===== config.mk =====
export PLATFORM = asap7
export DESIGN_NAME = fetch_queue_flat
export DESIGN_NICKNAME = d
export VERILOG_FILES = /design/src/rtl/fetch_queue_if.sv /design/src/rtl/fetch_queue.sv /design/src/flat_wrapper.sv
export SDC_FILE = /design/constraint.sdc
export NUM_CORES = 1
export LEC_CHECK = 0
export ABC_CLOCK_PERIOD_IN_PS = 295
export BUFFER_PORTS_ARGS = -buffer_cell BUFx2_ASAP7_75t_R
export CORE_UTILIZATION = 60
export CORNER = BC
export DETAILED_ROUTE_END_ITERATION = 10
export PLACE_DENSITY_LB_ADDON = 0.25
export SYNTH_ARGS = -nofsm -noshare
export SYNTH_HDL_FRONTEND = slang
export SYNTH_SLANG_ARGS = --single-unit

===== constraint.sdc =====
# times in ps, capacitances in fF
create_clock -name clk -period 295 [get_ports clk]
set_input_delay 29.5 -clock clk [delete_from_list [all_inputs] [get_ports clk]]
set_output_delay 29.5 -clock clk [all_outputs]
set_load 2 [all_outputs]

===== src/rtl/fetch_queue_if.sv =====
//------------------------------------------------------------------------------
// Module      : fetch_queue_if
// Description : Bundle of instruction-memory, redirect, stall and decode-side
//               signals of the prefetch queue. The master modport is the fetch
//               queue itself; the slave modport is the surrounding pipeline and
//               instruction memory.
// Revision    : 1.0 - initial release
//------------------------------------------------------------------------------
`default_nettype none

interface fetch_queue_if;
    logic        imem_req;
    logic [31:0] imem_addr;
    logic [31:0] imem_data;
    logic        branch_taken;
    logic [31:0] branch_target;
    logic        stall;
    logic        out_valid;
    logic [31:0] out_instruction;
    logic [31:0] out_incremented_pc;

    modport master (
        output imem_req,
        output imem_addr,
        input  imem_data,
        input  branch_taken,
        input  branch_target,
        input  stall,
        output out_valid,
        output out_instruction,
        output out_incremented_pc
    );

    modport slave (
        input  imem_req,
        input  imem_addr,
        output imem_data,
        output branch_taken,
        output branch_target,
        output stall,
        input  out_valid,
        input  out_instruction,
        input  out_incremented_pc
    );
endinterface

`default_nettype wire


===== src/rtl/fetch_queue.sv =====
//------------------------------------------------------------------------------
// Module      : fetch_queue
// Description : Instruction prefetch queue. Issues one fetch per cycle while
//               the queue has credit (queued entries + outstanding request
//               below DEPTH), captures the instruction word the cycle after
//               each request and presents the queue head to decode. A taken
//               branch flushes the queue, drops the outstanding response and
//               redirects the PC to the word-aligned target.
//               DEPTH must be a power of two in the range 2..16.
//               Optional feature macro FETCH_QUEUE_STATS_EN adds the 16-bit
//               saturating stall_cycles counter output.
// Revision    : 1.0 - initial release
//------------------------------------------------------------------------------
`default_nettype none

module fetch_queue #(
    parameter int          DEPTH    = 4,
    parameter logic [31:0] RESET_PC = 32'd0
) (
    input  wire logic         clk,
    input  wire logic         reset,
    fetch_queue_if.master     fq
`ifdef FETCH_QUEUE_STATS_EN
    ,
    output      logic [15:0]  stall_cycles
`endif
);

    localparam int                 c_ptr_w     = $clog2(DEPTH);
    localparam int                 c_cnt_w     = c_ptr_w + 1;
    localparam logic [c_cnt_w:0]   c_depth     = DEPTH[c_cnt_w:0];
    localparam logic [c_ptr_w-1:0] c_ptr_one   = 1;
    localparam logic [c_cnt_w-1:0] c_cnt_one   = 1;
    localparam logic [31:0]        c_word_step = 32'd4;

    // Fetch side state
    logic [31:0]        r_pc;
    logic [31:0]        r_fetch_addr;
    logic               r_inflight;

    // Queue storage and bookkeeping
    logic [31:0]        r_instr_mem [DEPTH];
    logic [31:0]        r_ipc_mem   [DEPTH];
    logic [c_ptr_w-1:0] r_wr_ptr;
    logic [c_ptr_w-1:0] r_rd_ptr;
    logic [c_cnt_w-1:0] r_count;

    logic [c_cnt_w:0]   w_occupancy;
    logic               w_req;
    logic               w_push;
    logic               w_pop;
    logic               w_valid;
    logic               w_unused_tgt_lsbs;

    // The outstanding request reserves a slot so the response can never
    // arrive at a full queue.
    assign w_occupancy = {1'b0, r_count} + {{c_cnt_w{1'b0}}, r_inflight};
    assign w_req       = !reset && !fq.branch_taken && (w_occupancy < c_depth);

    // A redirect kills both the arriving response and the pop of the head.
    assign w_valid = (r_count != '0);
    assign w_push  = r_inflight && !fq.branch_taken;
    assign w_pop   = w_valid && !fq.stall && !fq.branch_taken;

    // Redirect targets are forced to word alignment, so the low bits are dropped.
    assign w_unused_tgt_lsbs = &{1'b0, fq.branch_target[1:0]};

    assign fq.imem_req           = w_req;
    assign fq.imem_addr          = r_pc;
    assign fq.out_valid          = w_valid;
    assign fq.out_instruction    = w_valid ? r_instr_mem[r_rd_ptr] : 32'd0;
    assign fq.out_incremented_pc = w_valid ? r_ipc_mem[r_rd_ptr]   : 32'd0;

    // PC, outstanding-request tracking and queue pointers/occupancy.
    always_ff @(posedge clk or posedge reset) begin
        if (reset) begin
            r_pc         <= RESET_PC;
            r_fetch_addr <= 32'd0;
            r_inflight   <= 1'b0;
            r_wr_ptr     <= '0;
            r_rd_ptr     <= '0;
            r_count      <= '0;
        end else if (fq.branch_taken) begin
            r_pc       <= {fq.branch_target[31:2], 2'b00};
            r_inflight <= 1'b0;
            r_wr_ptr   <= '0;
            r_rd_ptr   <= '0;
            r_count    <= '0;
        end else begin
            if (w_req) begin
                r_pc         <= r_pc + c_word_step;
                r_fetch_addr <= r_pc;
            end
            r_inflight <= w_req;
            if (w_push) begin
                r_wr_ptr <= r_wr_ptr + c_ptr_one;
            end
            if (w_pop) begin
                r_rd_ptr <= r_rd_ptr + c_ptr_one;
            end
            case ({w_push, w_pop})
                2'b10:   r_count <= r_count + c_cnt_one;
                2'b01:   r_count <= r_count - c_cnt_one;
                default: r_count <= r_count;
            endcase
        end
    end

    // Queue payload: the returned word and the address of the following instruction.
    always_ff @(posedge clk) begin
        if (w_push) begin
            r_instr_mem[r_wr_ptr] <= fq.imem_data;
            r_ipc_mem[r_wr_ptr]   <= r_fetch_addr + c_word_step;
        end
    end

`ifdef FETCH_QUEUE_STATS_EN
    logic [15:0] r_stall_cycles;

    // Count edges where decode holds a valid head; saturates instead of wrapping.
    always_ff @(posedge clk or posedge reset) begin
        if (reset) begin
            r_stall_cycles <= 16'd0;
        end else if (w_valid && fq.stall && (r_stall_cycles != 16'hFFFF)) begin
            r_stall_cycles <= r_stall_cycles + 16'd1;
        end
    end

    assign stall_cycles = r_stall_cycles;
`endif

endmodule

`default_nettype wire


===== src/flat_wrapper.sv =====
// flat-port wrapper written by rule: the top's interface ports become plain ports
module fetch_queue_flat 
#(
    parameter int          DEPTH    = 4,
    parameter logic [31:0] RESET_PC = 32'd0
)
  (clk, reset, fq_imem_req, fq_imem_addr, fq_imem_data, fq_branch_taken, fq_branch_target, fq_stall, fq_out_valid, fq_out_instruction, fq_out_incremented_pc);
  fetch_queue_if fq_i ();
  input  wire logic clk;
  input  wire logic reset;
  output wire logic [$bits(fq_i.imem_req)-1:0] fq_imem_req;
  output wire logic [$bits(fq_i.imem_addr)-1:0] fq_imem_addr;
  input wire logic [$bits(fq_i.imem_data)-1:0] fq_imem_data;
  input wire logic [$bits(fq_i.branch_taken)-1:0] fq_branch_taken;
  input wire logic [$bits(fq_i.branch_target)-1:0] fq_branch_target;
  input wire logic [$bits(fq_i.stall)-1:0] fq_stall;
  output wire logic [$bits(fq_i.out_valid)-1:0] fq_out_valid;
  output wire logic [$bits(fq_i.out_instruction)-1:0] fq_out_instruction;
  output wire logic [$bits(fq_i.out_incremented_pc)-1:0] fq_out_incremented_pc;
  assign fq_imem_req = fq_i.imem_req;
  assign fq_imem_addr = fq_i.imem_addr;
  assign fq_i.imem_data = fq_imem_data;
  assign fq_i.branch_taken = fq_branch_taken;
  assign fq_i.branch_target = fq_branch_target;
  assign fq_i.stall = fq_stall;
  assign fq_out_valid = fq_i.out_valid;
  assign fq_out_instruction = fq_i.out_instruction;
  assign fq_out_incremented_pc = fq_i.out_incremented_pc;
  fetch_queue #(.DEPTH(DEPTH), .RESET_PC(RESET_PC)) u_core (.clk(clk), .reset(reset), .fq(fq_i));
endmodule

== Word-level counts from Yosys, hierarchy flattened ==
Memory sizes are Yosys's and may differ from the RTL's.
Index checks and enable logic that the tools add are counted.
Word-level totals
  register bits: 72
  RAM bits: 256
  input port bits: 68
  output and inout port bits: 98
  logic and storage cells: 46
  memories kept: 2
Memory list
  u_core.r_instr_mem: words 4, bits a word 32, rd ports 1, clocked after Yosys merged registers in 0, write ports 1, RTL line fetch_queue.sv:42  | logic [31:0] r_instr_mem [DEPTH];
  u_core.r_ipc_mem: words 4, bits a word 32, rd ports 1, clocked after Yosys merged registers in 0, write ports 1, RTL line fetch_queue.sv:43  | logic [31:0] r_ipc_mem [DEPTH];
Cells by class
  add/sub/neg operators: 7
  magnitude comparators: 1
  equal/unequal tests: 2
  multiplexer cells: 13
  bitwise operators: 1
  reduce and logical (&&, ||, !) cells: 14
Operator list (count)
  $mux 32: 4
  $add 32x3->32 const B: 2
  $mux 2: 4
  $pmux 3 s2: 1
  $reduce_bool 2->1: 3
  $reduce_bool 3->1: 2
  $logic_and 1x1->1: 5
  $add 2x1->2 const B: 2
  $add 3x1->4: 1
  $lt 4x3->1 const B: 1
  $add 3x1->3 const B: 1
  $logic_not 1->1: 3
  $mux 1: 3
  $mux 3: 1
  $sub 3x1->3 const B: 1
  $eq 2x1->1 const B: 1
  $eq 2x2->1 const B: 1
  $reduce_and 2->1: 1
  $not 1->1: 1

== Logic depth before layout (Yosys ltp) ==
Gate-level depths: netlist (run 1).
  word-level depth: 6
  mapped depth: 9
  gate-level depth less buffers: 7

== Worst setup path after synthesis (run 1) ==
OpenSTA, ideal clock, no wires.
  path kind: input-to-reg
  start point: in fq_branch_taken
  end point: reg u_core.r_count[1]
  setup time: 15.2 ps
  data arrival time: 215.8 ps
  data required time: 279.8 ps
  path slack: 64.0 ps
  stages: 9
  buffers on the path: 3
  cell sequence: BUFx2 BUFx2 BUFx2 OR4x1 FAx1 AND3x1 INVx1 AO21x1 AOI21x1
Between the ends
  cells in the longest elaborated chain, start to end: 5
  elaborated cells on any way between the ends: 8
  those cells by class: eq/ne: 2; mux: 2; reduce/logical: 4
Ends and longest elaborated chain
  start: declaration: RTL line flat_wrapper.sv:14  | input wire logic [$bits(fq_i.branch_taken)-1:0] fq_branch_taken;
  $logic_not 1->1: RTL line fetch_queue.sv:62, fetch_queue.sv:63
  $logic_and 1x1->1 (on tied branches): RTL line fetch_queue.sv:63, fetch_queue.sv:62
  $eq 2x1->1 / $eq 2x2->1 (equally long branches): RTL line fetch_queue.sv:101  | case ({w_push, w_pop})
  $pmux 3 s2: RTL line fetch_queue.sv:101
  $mux 3: RTL line fetch_queue.sv:83  | end else if (fq.branch_taken) begin
  end signal: assignment: RTL line fetch_queue.sv:102  | 2'b10: r_count <= r_count + c_cnt_one;
  end signal: assignment: RTL line fetch_queue.sv:103  | 2'b01: r_count <= r_count - c_cnt_one;
  end signal: assignment: RTL line fetch_queue.sv:104  | default: r_count <= r_count;
  end: declaration: RTL line fetch_queue.sv:46  | logic [c_cnt_w-1:0] r_count;
Parallel ways exist; a longest one is shown, timed or not.
A chain may end at the register's enable or synchronous reset.

== Worst setup path after layout (run 1) ==
  start point: reg u_core.r_rd_ptr[1]
  end point: out fq_out_instruction[4]
Between the ends
  cells in the longest elaborated chain, start to end: 2
Ends and longest elaborated chain
  start: declaration: RTL line fetch_queue.sv:45  | logic [c_ptr_w-1:0] r_rd_ptr;
  start signal: assignment: RTL line fetch_queue.sv:99  | r_rd_ptr <= r_rd_ptr + c_ptr_one;
  $mem_v2 4x32
  $mux 32: RTL line fetch_queue.sv:71  | assign fq.out_instruction = w_valid ? r_instr_mem[r_rd_ptr] : 32'd0;
  end: declaration: RTL line flat_wrapper.sv:18  | output wire logic [$bits(fq_i.out_instruction)-1:0] fq_out_instruction;
Every way passes these cells.

==> metrics.txt, run 1 <==
die width 21.6 um; antenna-violating nets left 0; crit path DAT 283 ps; total core area approximately 380 sq um; Critical Path End Type output port; Wirelength per Cell 2.17 um; dpl cell area 244 sq um; Seq/Total Area, Yosys a little over two fifths; VDD IR-drop max 8350 uV; vias in the first global route 15.9k; WHS Endpoint u_core.fq.imem_addr[8]; Flop pwr share 40.8%; Clock Sinks between 300 and 400; Critical Path Fanout Max 68; Syn Std Cell Area 230 sq um; dpl hpwl 3120 um; setup tns final -154 ps; first drt pass iteration count 4; Critical Path Source Type flop; Rel. slew slack 44.0%; r2r worst-path depth 6; Main synth FF type DFFHQNx1; Leakage 169 nW; final setup vio count 20; Final Slew Violations 0; R2R Setup Slk ~19 ps; status finished, violations left; commonest non-fill, non-tap cell in the layout BUFx2; ys async rst share a little over a fifth; initial drt markers 406; worst reg2reg startpoint u_core.r_wr_ptr[1]; hold path start fq_branch_target[8]; kind of critical path reg2out; Switching Power about 2.3 mW; Skew-Pair Late Insertion Delay 72 ps; Slew @ Worst Pin 179 ps; io pins roughly 170; clk slew on worst S/H paths 12 ps; filler cell count in the final layout approximately 1.9k; Min-Delay Path Class in2reg; register bit total from synthesis 316; Post-route DRC 0; share of cells above drive strength 1 43.0%; PortBufs 159; first-pass GRT wire length just under 8000 um; Post-Syn Instances roughly 1.8k; fin crit share 106%; GRT overflow 0; hold_ws approximately 5 ps; die area ~470 sq um; Final Net Count 2207; Distinct cells, synth 42; failing checks setup timing; most frequent cells in the layout BUFx2, DFFHQNx1, AO21x1; Inst Count DP 2033; CTS buffer count 38; max incr delay on CP around 48 ps; Ys Warns 1; combinational fraction of design power 40.9%; final setup margin -17.9 ps; largest net degree at the start of global routing 81; PwrDens 26900 nW/um^2; Worst Skew 4.89 ps; RSZ-0062 raised after global routing true; CTS H-Tree Depth 2; num rows 72; number of diodes 0; initial core utilization approximately three fifths; Critical-path top delay cell DFFASRHQNx1; P_int around 4.9 mW; Tmin final 313 ps; Mapped Avg Cell Area 0.131 sq um; Max-cap violations 0; CTS tree built; Achievable Freq 3200 MHz; Net Sw Frac 32.3%; Max clock buf depth 3; drt via density between 7 and 8; Die H 21.6 um; final non-filler cell total 2302; design area around 270 sq um; worst path required time 266 ps; Routability Congestion 0.570; hold-critical path depth 5; Final Hold Viols 0; clock share of power 18.3%; Clock Tree Root BUFx4; Critical R2R Capture u_core.r_ipc_mem[2][6]; Total GRT Usage 12.8%; drt total wl 5000 um; Area growth syn-to-layout 17.6%; vias 17.3k; Cell Chain, Critical Path BUFx6f > BUFx12f > NAND2x1 > OA211x2 > OA21x2 > BUFx2
-- timing repair --
item                                   4_1_cts  5_1_grt
endpoints found under the hold margin      195        1
setup endpoints to repair                    9       56
setup buffers                                1        8
hold buffers                               198        1
gates resized for setup                      3       39
gates cloned                                 0        1
pin swaps                                    0       13
-- Yosys cell counts (2+ instances only) --
| cell type | count | area (sq um) |
|---|---|---|
| DFFHQNx1 | 248 | 72.3 |
| AO21x1 | 231 | 20.2 |
| INVx1 | 177 | 7.74 |
| NAND2x1 | 150 | 13.1 |
| NOR2x1 | 136 | 11.9 |
| OA211x2 | 134 | 15.6 |
| BUFx2 | 123 | 8.97 |
| AND2x2 | 116 | 10.1 |
| OA21x2 | 100 | 10.2 |
| DFFASRHQNx1 | 68 | 25.8 |
| AND3x1 | 45 | 3.94 |
| OR3x1 | 33 | 2.89 |
| AO31x2 | 29 | 6.77 |
| AO22x1 | 20 | 2.62 |
| AOI21x1 | 17 | 1.98 |
| OR2x2 | 17 | 1.49 |
| OR4x1 | 16 | 1.63 |
| XOR2x2 | 14 | 2.25 |
| OAI21x1 | 12 | 1.40 |
| AO32x1 | 9 | 1.05 |
| OR5x1 | 6 | 0.700 |
| XNOR2x2 | 6 | 0.962 |
| AND4x1 | 5 | 0.510 |
| BUFx3 | 5 | 0.437 |
| OR3x2 | 5 | 0.510 |
| AO221x1 | 4 | 0.583 |
| AO22x2 | 4 | 0.583 |
| OR4x2 | 4 | 0.467 |
| AND5x1 | 3 | 0.350 |
| AOI211x1 | 3 | 0.525 |
| NOR3x1 | 3 | 0.481 |
| AO211x2 | 2 | 0.467 |
| BUFx6f | 2 | 0.292 |
-- flip-flops by register name, indices dropped and copies added (netlist names) --
signal,count
u_core.r_count,3
u_core.fq.imem_addr,30
u_core.r_instr_mem,128
u_core.r_fetch_addr,30
u_core.r_wr_ptr,2
u_core.r_inflight,1
u_core.r_ipc_mem,120
u_core.r_rd_ptr,2
-- final cells by class --
cell class | count | area (sq um) | area share (%)
Clock buffer | 60 | 9.07 | 3.35
Inverter | 178 | 7.84 | 2.90
Multi-Input combinational cell | 1130 | 116 | 42.9
Sequential cell | 316 | 98.1 | 36.3
Tap cell | 144 | 4.20 | 1.55
Tie cell | 72 | 3.15 | 1.16
Timing Repair Buffer | 402 | 32.1 | 11.9
-- power by group through the flow --
stage	Clock [mW]	Sequential (mW)	Combinational, mW
after global routing	1.39	2.99	3.10
after CTS	1.34	2.94	2.91
after floorplan	0	2.93	2.30
final	1.33	2.97	2.97
after global placement	0	2.98	2.73
after detailed placement	0	2.99	2.76
-- worst max-delay path by stage --
stage	from	to	slack, ps	depth (start not counted)
6_report	u_core.r_rd_ptr[1]	fq_out_instruction[4]	-18	6
5_1_grt	u_core.r_rd_ptr[1]	fq_out_instruction[5]	-17	6
4_1_cts	u_core.r_rd_ptr[0]	fq_out_incremented_pc[15]	1	4
3_5_place_dp	u_core.r_inflight	u_core.r_count[1]	46	7
3_3_place_gp	u_core.r_inflight	u_core.fq.imem_addr[21]	51	7
2_1_floorplan	fq_branch_taken	u_core.r_count[1]	64	9
-- per-layer routing --
metal	track usage [%]	wire length, um	vias up
M7	0	0	-
M6	0	0	0
M4	2.91	529	176
M5	2.56	143	0
M2	28.1	1730	9406
M3	28.3	2600	1089
M1	-	-	6621
-- cells by family (layout without fill, tap and decap cells) --
family	count (synthesis)	after routing	share of synthesized area, %
AND/OR/NAND/NOR	543	543	21.2
other	2	72	0.0380
adder cells (fa/ha/maj)	1	1	0.0887
flip-flops	316	316	42.6
AO/OA/AOI/OAI	566	566	27.0
buffers and inverters	308	640	7.61
XOR/XNOR	20	20	1.39
-- worst max-delay path: cells and delay by family (launching register included) --
kind / cells / cell delay (ps)
buffers and inverters: 3 / 55
flip-flops: 1 / 48
AO/OA/AOI/OAI: 2 / 39
AND/OR/NAND/NOR: 1 / 26
-- metrics by stage --
| step | power, mW | setup slack [ps] | util (%) |
|---|---|---|---|
| floorplan | 5.22 | 64.0 | - |
| global placement | 5.71 | 50.9 | 64.2 |
| detailed placement | 5.74 | 45.9 | 64.2 |
| CTS | 7.19 | 1.29 | 70.4 |
| global route | 7.49 | -17.5 | 71.2 |
| finish | 7.27 | -17.9 | 71.2 |
Power figures use the tool's default switching activity.
==> run 2, diff against run 1 <==
- CELL_PAD_IN_SITES_DETAIL_PLACEMENT: default -> 1
- CELL_PAD_IN_SITES_GLOBAL_PLACEMENT: default -> 1
- CORE_UTILIZATION: 60 -> 48
- SKIP_CTS_REPAIR_TIMING: default -> 1
==> run 2 against run 1 <==
Net effect:
- non-clock buffer count shrank 37
- largest cell class unchanged
- die area grew 23%
- critical path depth shrank 1
- sequential cell count is the same
- worst setup slack gained 8.3 ps
- the flow still finishes with violations (setup timing)
- via count shrank 0.92%
- clock skew grew 2.7 ps
==> metrics.txt, run 2 (synthesis results as in run 1) <==
status finished, violations left (unchanged); failing checks setup timing (unchanged); Tmin final 305 ps (was 313 ps); Max-cap violations 0 (unchanged); setup tns final -17.9 ps (was -154 ps); dpl cell area 244 sq um (about the same); Slew @ Worst Pin 187 ps (was 179 ps); initial core utilization 48.8% (was 60.5%); Clock Tree Root BUFx8 (was BUFx4); Critical Path End Type output port (unchanged); Wirelength per Cell 2.56 um (was 2.17 um); share of cells above drive strength 1 42.2% (was 43.0%); die width 23.9 um (was 21.6 um); Die H 23.9 um (was 21.6 um); CTS H-Tree Depth 1 (was 2); Clock Sinks 316 (unchanged); final setup vio count 4 (was 20); Routability Congestion 0.547 (was 0.570); largest net degree at the start of global routing 141 (was 81); total power 7.23 mW (was 7.27 mW); Leakage 172 nW (was 169 nW); Critical Path Fanout Max 35 (was 68); worst path required time 266 ps (about the same); PortBufs 159 (unchanged); kind of critical path reg2out (unchanged); Area growth syn-to-layout 16.8% (was 17.6%); initial drt markers 347 (was 406); antenna-violating nets left 0 (unchanged); crit path DAT 275 ps (was 283 ps); CTS tree built (unchanged); dpl hpwl 3400 um (was 3120 um); Rel. slew slack 41.4% (was 44.0%); num rows 80 (was 72); Max clock buf depth 3 (unchanged); commonest non-fill, non-tap cell in the layout BUFx2 (unchanged); Skew-Pair Late Insertion Delay 68 ps (was 72 ps); Final Net Count 2150 (was 2207); Critical Path Source Type flop (unchanged); drt via density 7.60 (was 7.51); CTS buffer count 18 (was 38); io pins 166 (unchanged); Min-Delay Path Class in2reg (unchanged); VDD IR-drop max 12700 uV (was 8350 uV); GRT overflow 0 (unchanged); RSZ-0062 raised after global routing true (unchanged); most frequent cells in the layout BUFx2, DFFHQNx1, AO21x1 (unchanged); CP startpoint u_core.r_rd_ptr[1] (unchanged); Worst Skew 7.59 ps (was 4.89 ps); Achievable Freq 3280 MHz (was 3200 MHz); total core area 471 sq um (was 380 sq um); Largest register FFs 128 (unchanged); worst reg2reg startpoint u_core.fq.imem_addr[2] (was u_core.r_wr_ptr[1]); die area 571 sq um (was 466 sq um); Post-route DRC 0 (unchanged); R2R Setup Slk 43 ps (was 19 ps); vias in the first global route 15.6k (was 15.9k); Final Hold Viols 0 (unchanged); fin crit share 103% (was 106%); number of diodes 0 (unchanged); first-pass GRT wire length 8140 um (was 7810 um); Largest Register u_core.r_instr_mem (unchanged); drt total wl 5760 um (was 5000 um); clk slew on worst S/H paths 15 ps (was 12 ps); Critical R2R Capture u_core.fq.imem_addr[23] (was u_core.r_ipc_mem[2][6]); top flop regs u_core.r_instr_mem: 128 flops, u_core.r_ipc_mem: 120 flops (unchanged); Setup crit end fq_out_instruction[1] (was fq_out_instruction[4]); final setup margin -9.59 ps (was -17.9 ps); r2r worst-path depth 5 (was 6); vias 17.1k (was 17.3k); design area 269 sq um (was 271 sq um); Final Slew Violations 0 (unchanged); Total GRT Usage 10.9% (was 12.8%); first drt pass iteration count 4 (unchanged); PwrDens 26900 nW/um^2 (about the same)
run 2: area by class of cell:
type | instances | area (sq um)
well taps | 160 | 4.67
clock buffers | 27 | 7.07
inverters | 178 | 7.81
fillers | 3319 | 202
tie cells | 72 | 3.15
flip-flops and latches | 316 | 98.1
multi-input cells | 1130 | 117
repair buffers | 365 | 30.3
clock inverters | 5 | 0.379
run 2: worst min path at each step:
stage | cells after the start | to | slack, ps | startpoint
3_3_place_gp | 2 | u_core.r_instr_mem[3][30] | 44 | u_core.r_instr_mem[3][30]
3_5_place_dp | 2 | u_core.fq.imem_addr[12] | 44 | fq_branch_target[12]
4_1_cts | 2 | u_core.fq.imem_addr[12] | -31 | fq_branch_target[12]
2_1_floorplan | 1 | u_core.fq.imem_addr[12] | 32 | fq_branch_target[12]
6_report | 4 | u_core.r_instr_mem[0][27] | 3 | fq_imem_data[27]
5_1_grt | 4 | u_core.r_instr_mem[0][27] | -0.3 | fq_imem_data[27]
run 2: power by group:
group / internal [mW] / leakage (nW) / switching, mW
clock: 0.676 / 7.22 / 0.587
sequential: 2.48 / 47.2 / 0.508
combinational: 1.67 / 118 / 1.31
run 2: critical path: stages (launching register included):
cell	delay [ps]
DFFASRHQNx1	58
BUFx24	29
NAND2x2	26
OA211x2	23
OA21x2	16
BUFx3	14
run 2: metrics by stage:
| stage | util, % | setup WS, ps | hold slack, ps | std cells |
|---|---|---|---|---|
| final | 57.0 | -9.59 | 2.59 | 2253 |
| after global routing | 57.0 | -15.2 | -0.293 | 2253 |
| after CTS | 53.4 | -7.70 | -30.7 | 2081 |
| after detailed placement | 51.8 | 52.2 | 44.1 | 2049 |
| after global placement | 51.8 | 54.0 | 44.2 | 2049 |
| after floorplan | - | 64.0 | 31.8 | 1826 |
run 2: layer usage:
layer	vias up	global-route usage (%)	routed length, um
M1	6499	-	-
M2	9598	25.4	2150
M3	918	23.8	2990
M4	118	2.02	496
M5	0	1.72	122
M6	0	0	0
M7	-	0	0
==> run 3, diff against run 2 <==
- CORE_ASPECT_RATIO: default -> 1.1
==> run 3 against run 2 <==
Net effect:
- highest routed layer unchanged
- largest cell class unchanged
- the run still ends with setup timing unresolved
- critical endpoint is now fq_out_instruction[9]
- design area is 1.1% lower
- fmax is 1.3% higher
- critical path type unchanged
- sequential power hardly changed
- first-iteration DRC count is 9.5% lower
- power is 1.5% lower
- critical path depth is 1 higher
==> metrics.txt, run 3 (synthesis results as in run 1) <==
status finished, violations left (unchanged); failing checks setup timing (unchanged); drt via density 7.46 (was 7.60); antenna-violating nets left 0 (unchanged); num rows 84 (was 80); die width 22.9 um (was 23.9 um); Largest Register u_core.r_instr_mem (unchanged); number of diodes 0 (unchanged); Max-cap violations 0 (unchanged); final non-filler cell total 2251 (was 2253); fin crit share 102% (was 103%); clk slew on worst S/H paths 14 ps (was 15 ps); top flop regs u_core.r_instr_mem: 128 flops, u_core.r_ipc_mem: 120 flops (unchanged); GRT overflow 0 (unchanged); Die H 25.0 um (was 23.9 um); Routability Congestion 0.546 (was 0.547); Total GRT Usage 10.4% (was 10.9%); PwrDens 26800 nW/um^2 (was 26900 nW/um^2); hold_ws 3.24 ps (was 2.59 ps); vias 16.8k (was 17.1k); CTS H-Tree Depth 1 (unchanged); final setup vio count 10 (was 4); Final Util 56.2% (was 57.0%); Critical Path Source Type flop (unchanged); pre-CTS setup slack 47.4 ps (was 52.2 ps); final setup margin -5.81 ps (was -9.59 ps); Final Net Count 2143 (was 2150); most frequent cells in the layout BUFx2, DFFHQNx1, AO21x1 (unchanged); Clock Tree Root BUFx8 (unchanged); Largest register FFs 128 (unchanged); commonest non-fill, non-tap cell in the layout BUFx2 (unchanged); Max clock buf depth 3 (unchanged); Tmin final 301 ps (was 305 ps); Post-route DRC 0 (unchanged); design area 266 sq um (was 269 sq um); Critical Path End Type output port (unchanged); CTS buffer count 18 (unchanged); Inst Count DP 2056 (was 2049); CTS tree built (unchanged); share of cells above drive strength 1 40.7% (was 42.2%); Wirelength per Cell 2.37 um (was 2.56 um); Clock Sinks 316 (unchanged); Final Hold Viols 0 (unchanged); Critical Path Fanout Max 46 (was 35); die area 571 sq um (about the same); initial drt markers 314 (was 347); PortBufs 159 (unchanged); RSZ-0062 raised after global routing true (unchanged); initial core utilization 48.7% (was 48.8%); crit path DAT 271 ps (was 275 ps); filler cell count in the final layout 3327 (was 3319); total core area 473 sq um (was 471 sq um); drt total wl 5340 um (was 5760 um); Area growth syn-to-layout 15.5% (was 16.8%); kind of critical path reg2out (unchanged); Leakage 167 nW (was 172 nW); Slew @ Worst Pin 220 ps (was 187 ps); Rel. slew slack 31.1% (was 41.4%); Min-Delay Path Class in2reg (unchanged); VDD IR-drop max 10300 uV (was 12700 uV); Worst Skew 9.39 ps (was 7.59 ps); first drt pass iteration count 4 (unchanged); vias in the first global route 15.1k (was 15.6k); Final Slew Violations 0 (unchanged); first-pass GRT wire length 7850 um (was 8140 um); Achievable Freq 3320 MHz (was 3280 MHz); largest net degree at the start of global routing 182 (was 141); dpl hpwl 3260 um (was 3400 um); worst path required time 266 ps (about the same); Skew-Pair Late Insertion Delay 70 ps (was 68 ps); dpl cell area 244 sq um (about the same); io pins 166 (unchanged)
[run 3: worst paths after layout]
| kind | startpoint | slack (ps) | cells past startpoint | endpoint |
|---|---|---|---|---|
| worst max-delay path | u_core.r_rd_ptr[1] | -6 | 6 | fq_out_instruction[9] |
| worst min-delay path | fq_imem_data[15] | 3 | 4 | u_core.r_instr_mem[2][15] |
| worst max register to register | u_core.r_count[1] | 27 | 8 | u_core.fq.imem_addr[16] |
| worst min register to register | u_core.r_fetch_addr[22] | 44 | 1 | u_core.r_fetch_addr[22] |
| max in group asynchronous | reset | 235 | 2 | u_core.fq.imem_addr[5] |
| min in group asynchronous | reset | 16 | 2 | u_core.fq.imem_addr[3] |
[run 3: worst max-delay path, stage by stage (launching register included)]
cell and delay, ps:
DFFASRHQNx1 49, BUFx6f 20, BUFx24 21, NAND2x2 24
OA211x2 22, OA21x2 17, BUFx3 13
[run 3: power breakdown]
part	switching (mW)	leakage [nW]	internal [mW]
Sequential	0.474	47.2	2.48
Combinational	1.29	112	1.60
Clock	0.568	7.40	0.709
Total	2.33	167	4.79
[run 3: routing by layer]
layer  part of all wire (%)  wire (um)  up-vias  global-route usage, %
M7                        0          0        -                      0
M6                        0          0        0                      0
M5                      1.5         78        0                   1.40
M4                      8.2        439       72                   2.13
M3                       51       2720      785                   22.0
M2                       39       2100     9446                   24.7
M1                        -          -     6481                      -
[run 3: final cells by class]
type,instances,area [sq um],share of cell area (%)
Multi-Input combinational cell,1130,116,43.6
Sequential cell,316,98.1,36.9
Inverter,178,7.81,2.94
Clock inverter,1,0.0437,0.0165
Tap cell,168,4.90,1.84
Tie cell,72,3.15,1.19
Timing Repair Buffer,358,28.4,10.7
Clock buffer,28,7.49,2.82
[run 3: per-stage QoR]
stage | TNS (ps) | total power, mW
CTS | -45.8 | 7.01
finish | -36.7 | 7.12
global route | -180 | 7.34
global placement | 0 | 5.72
floorplan | 0 | 5.22
detailed placement | 0 | 5.76
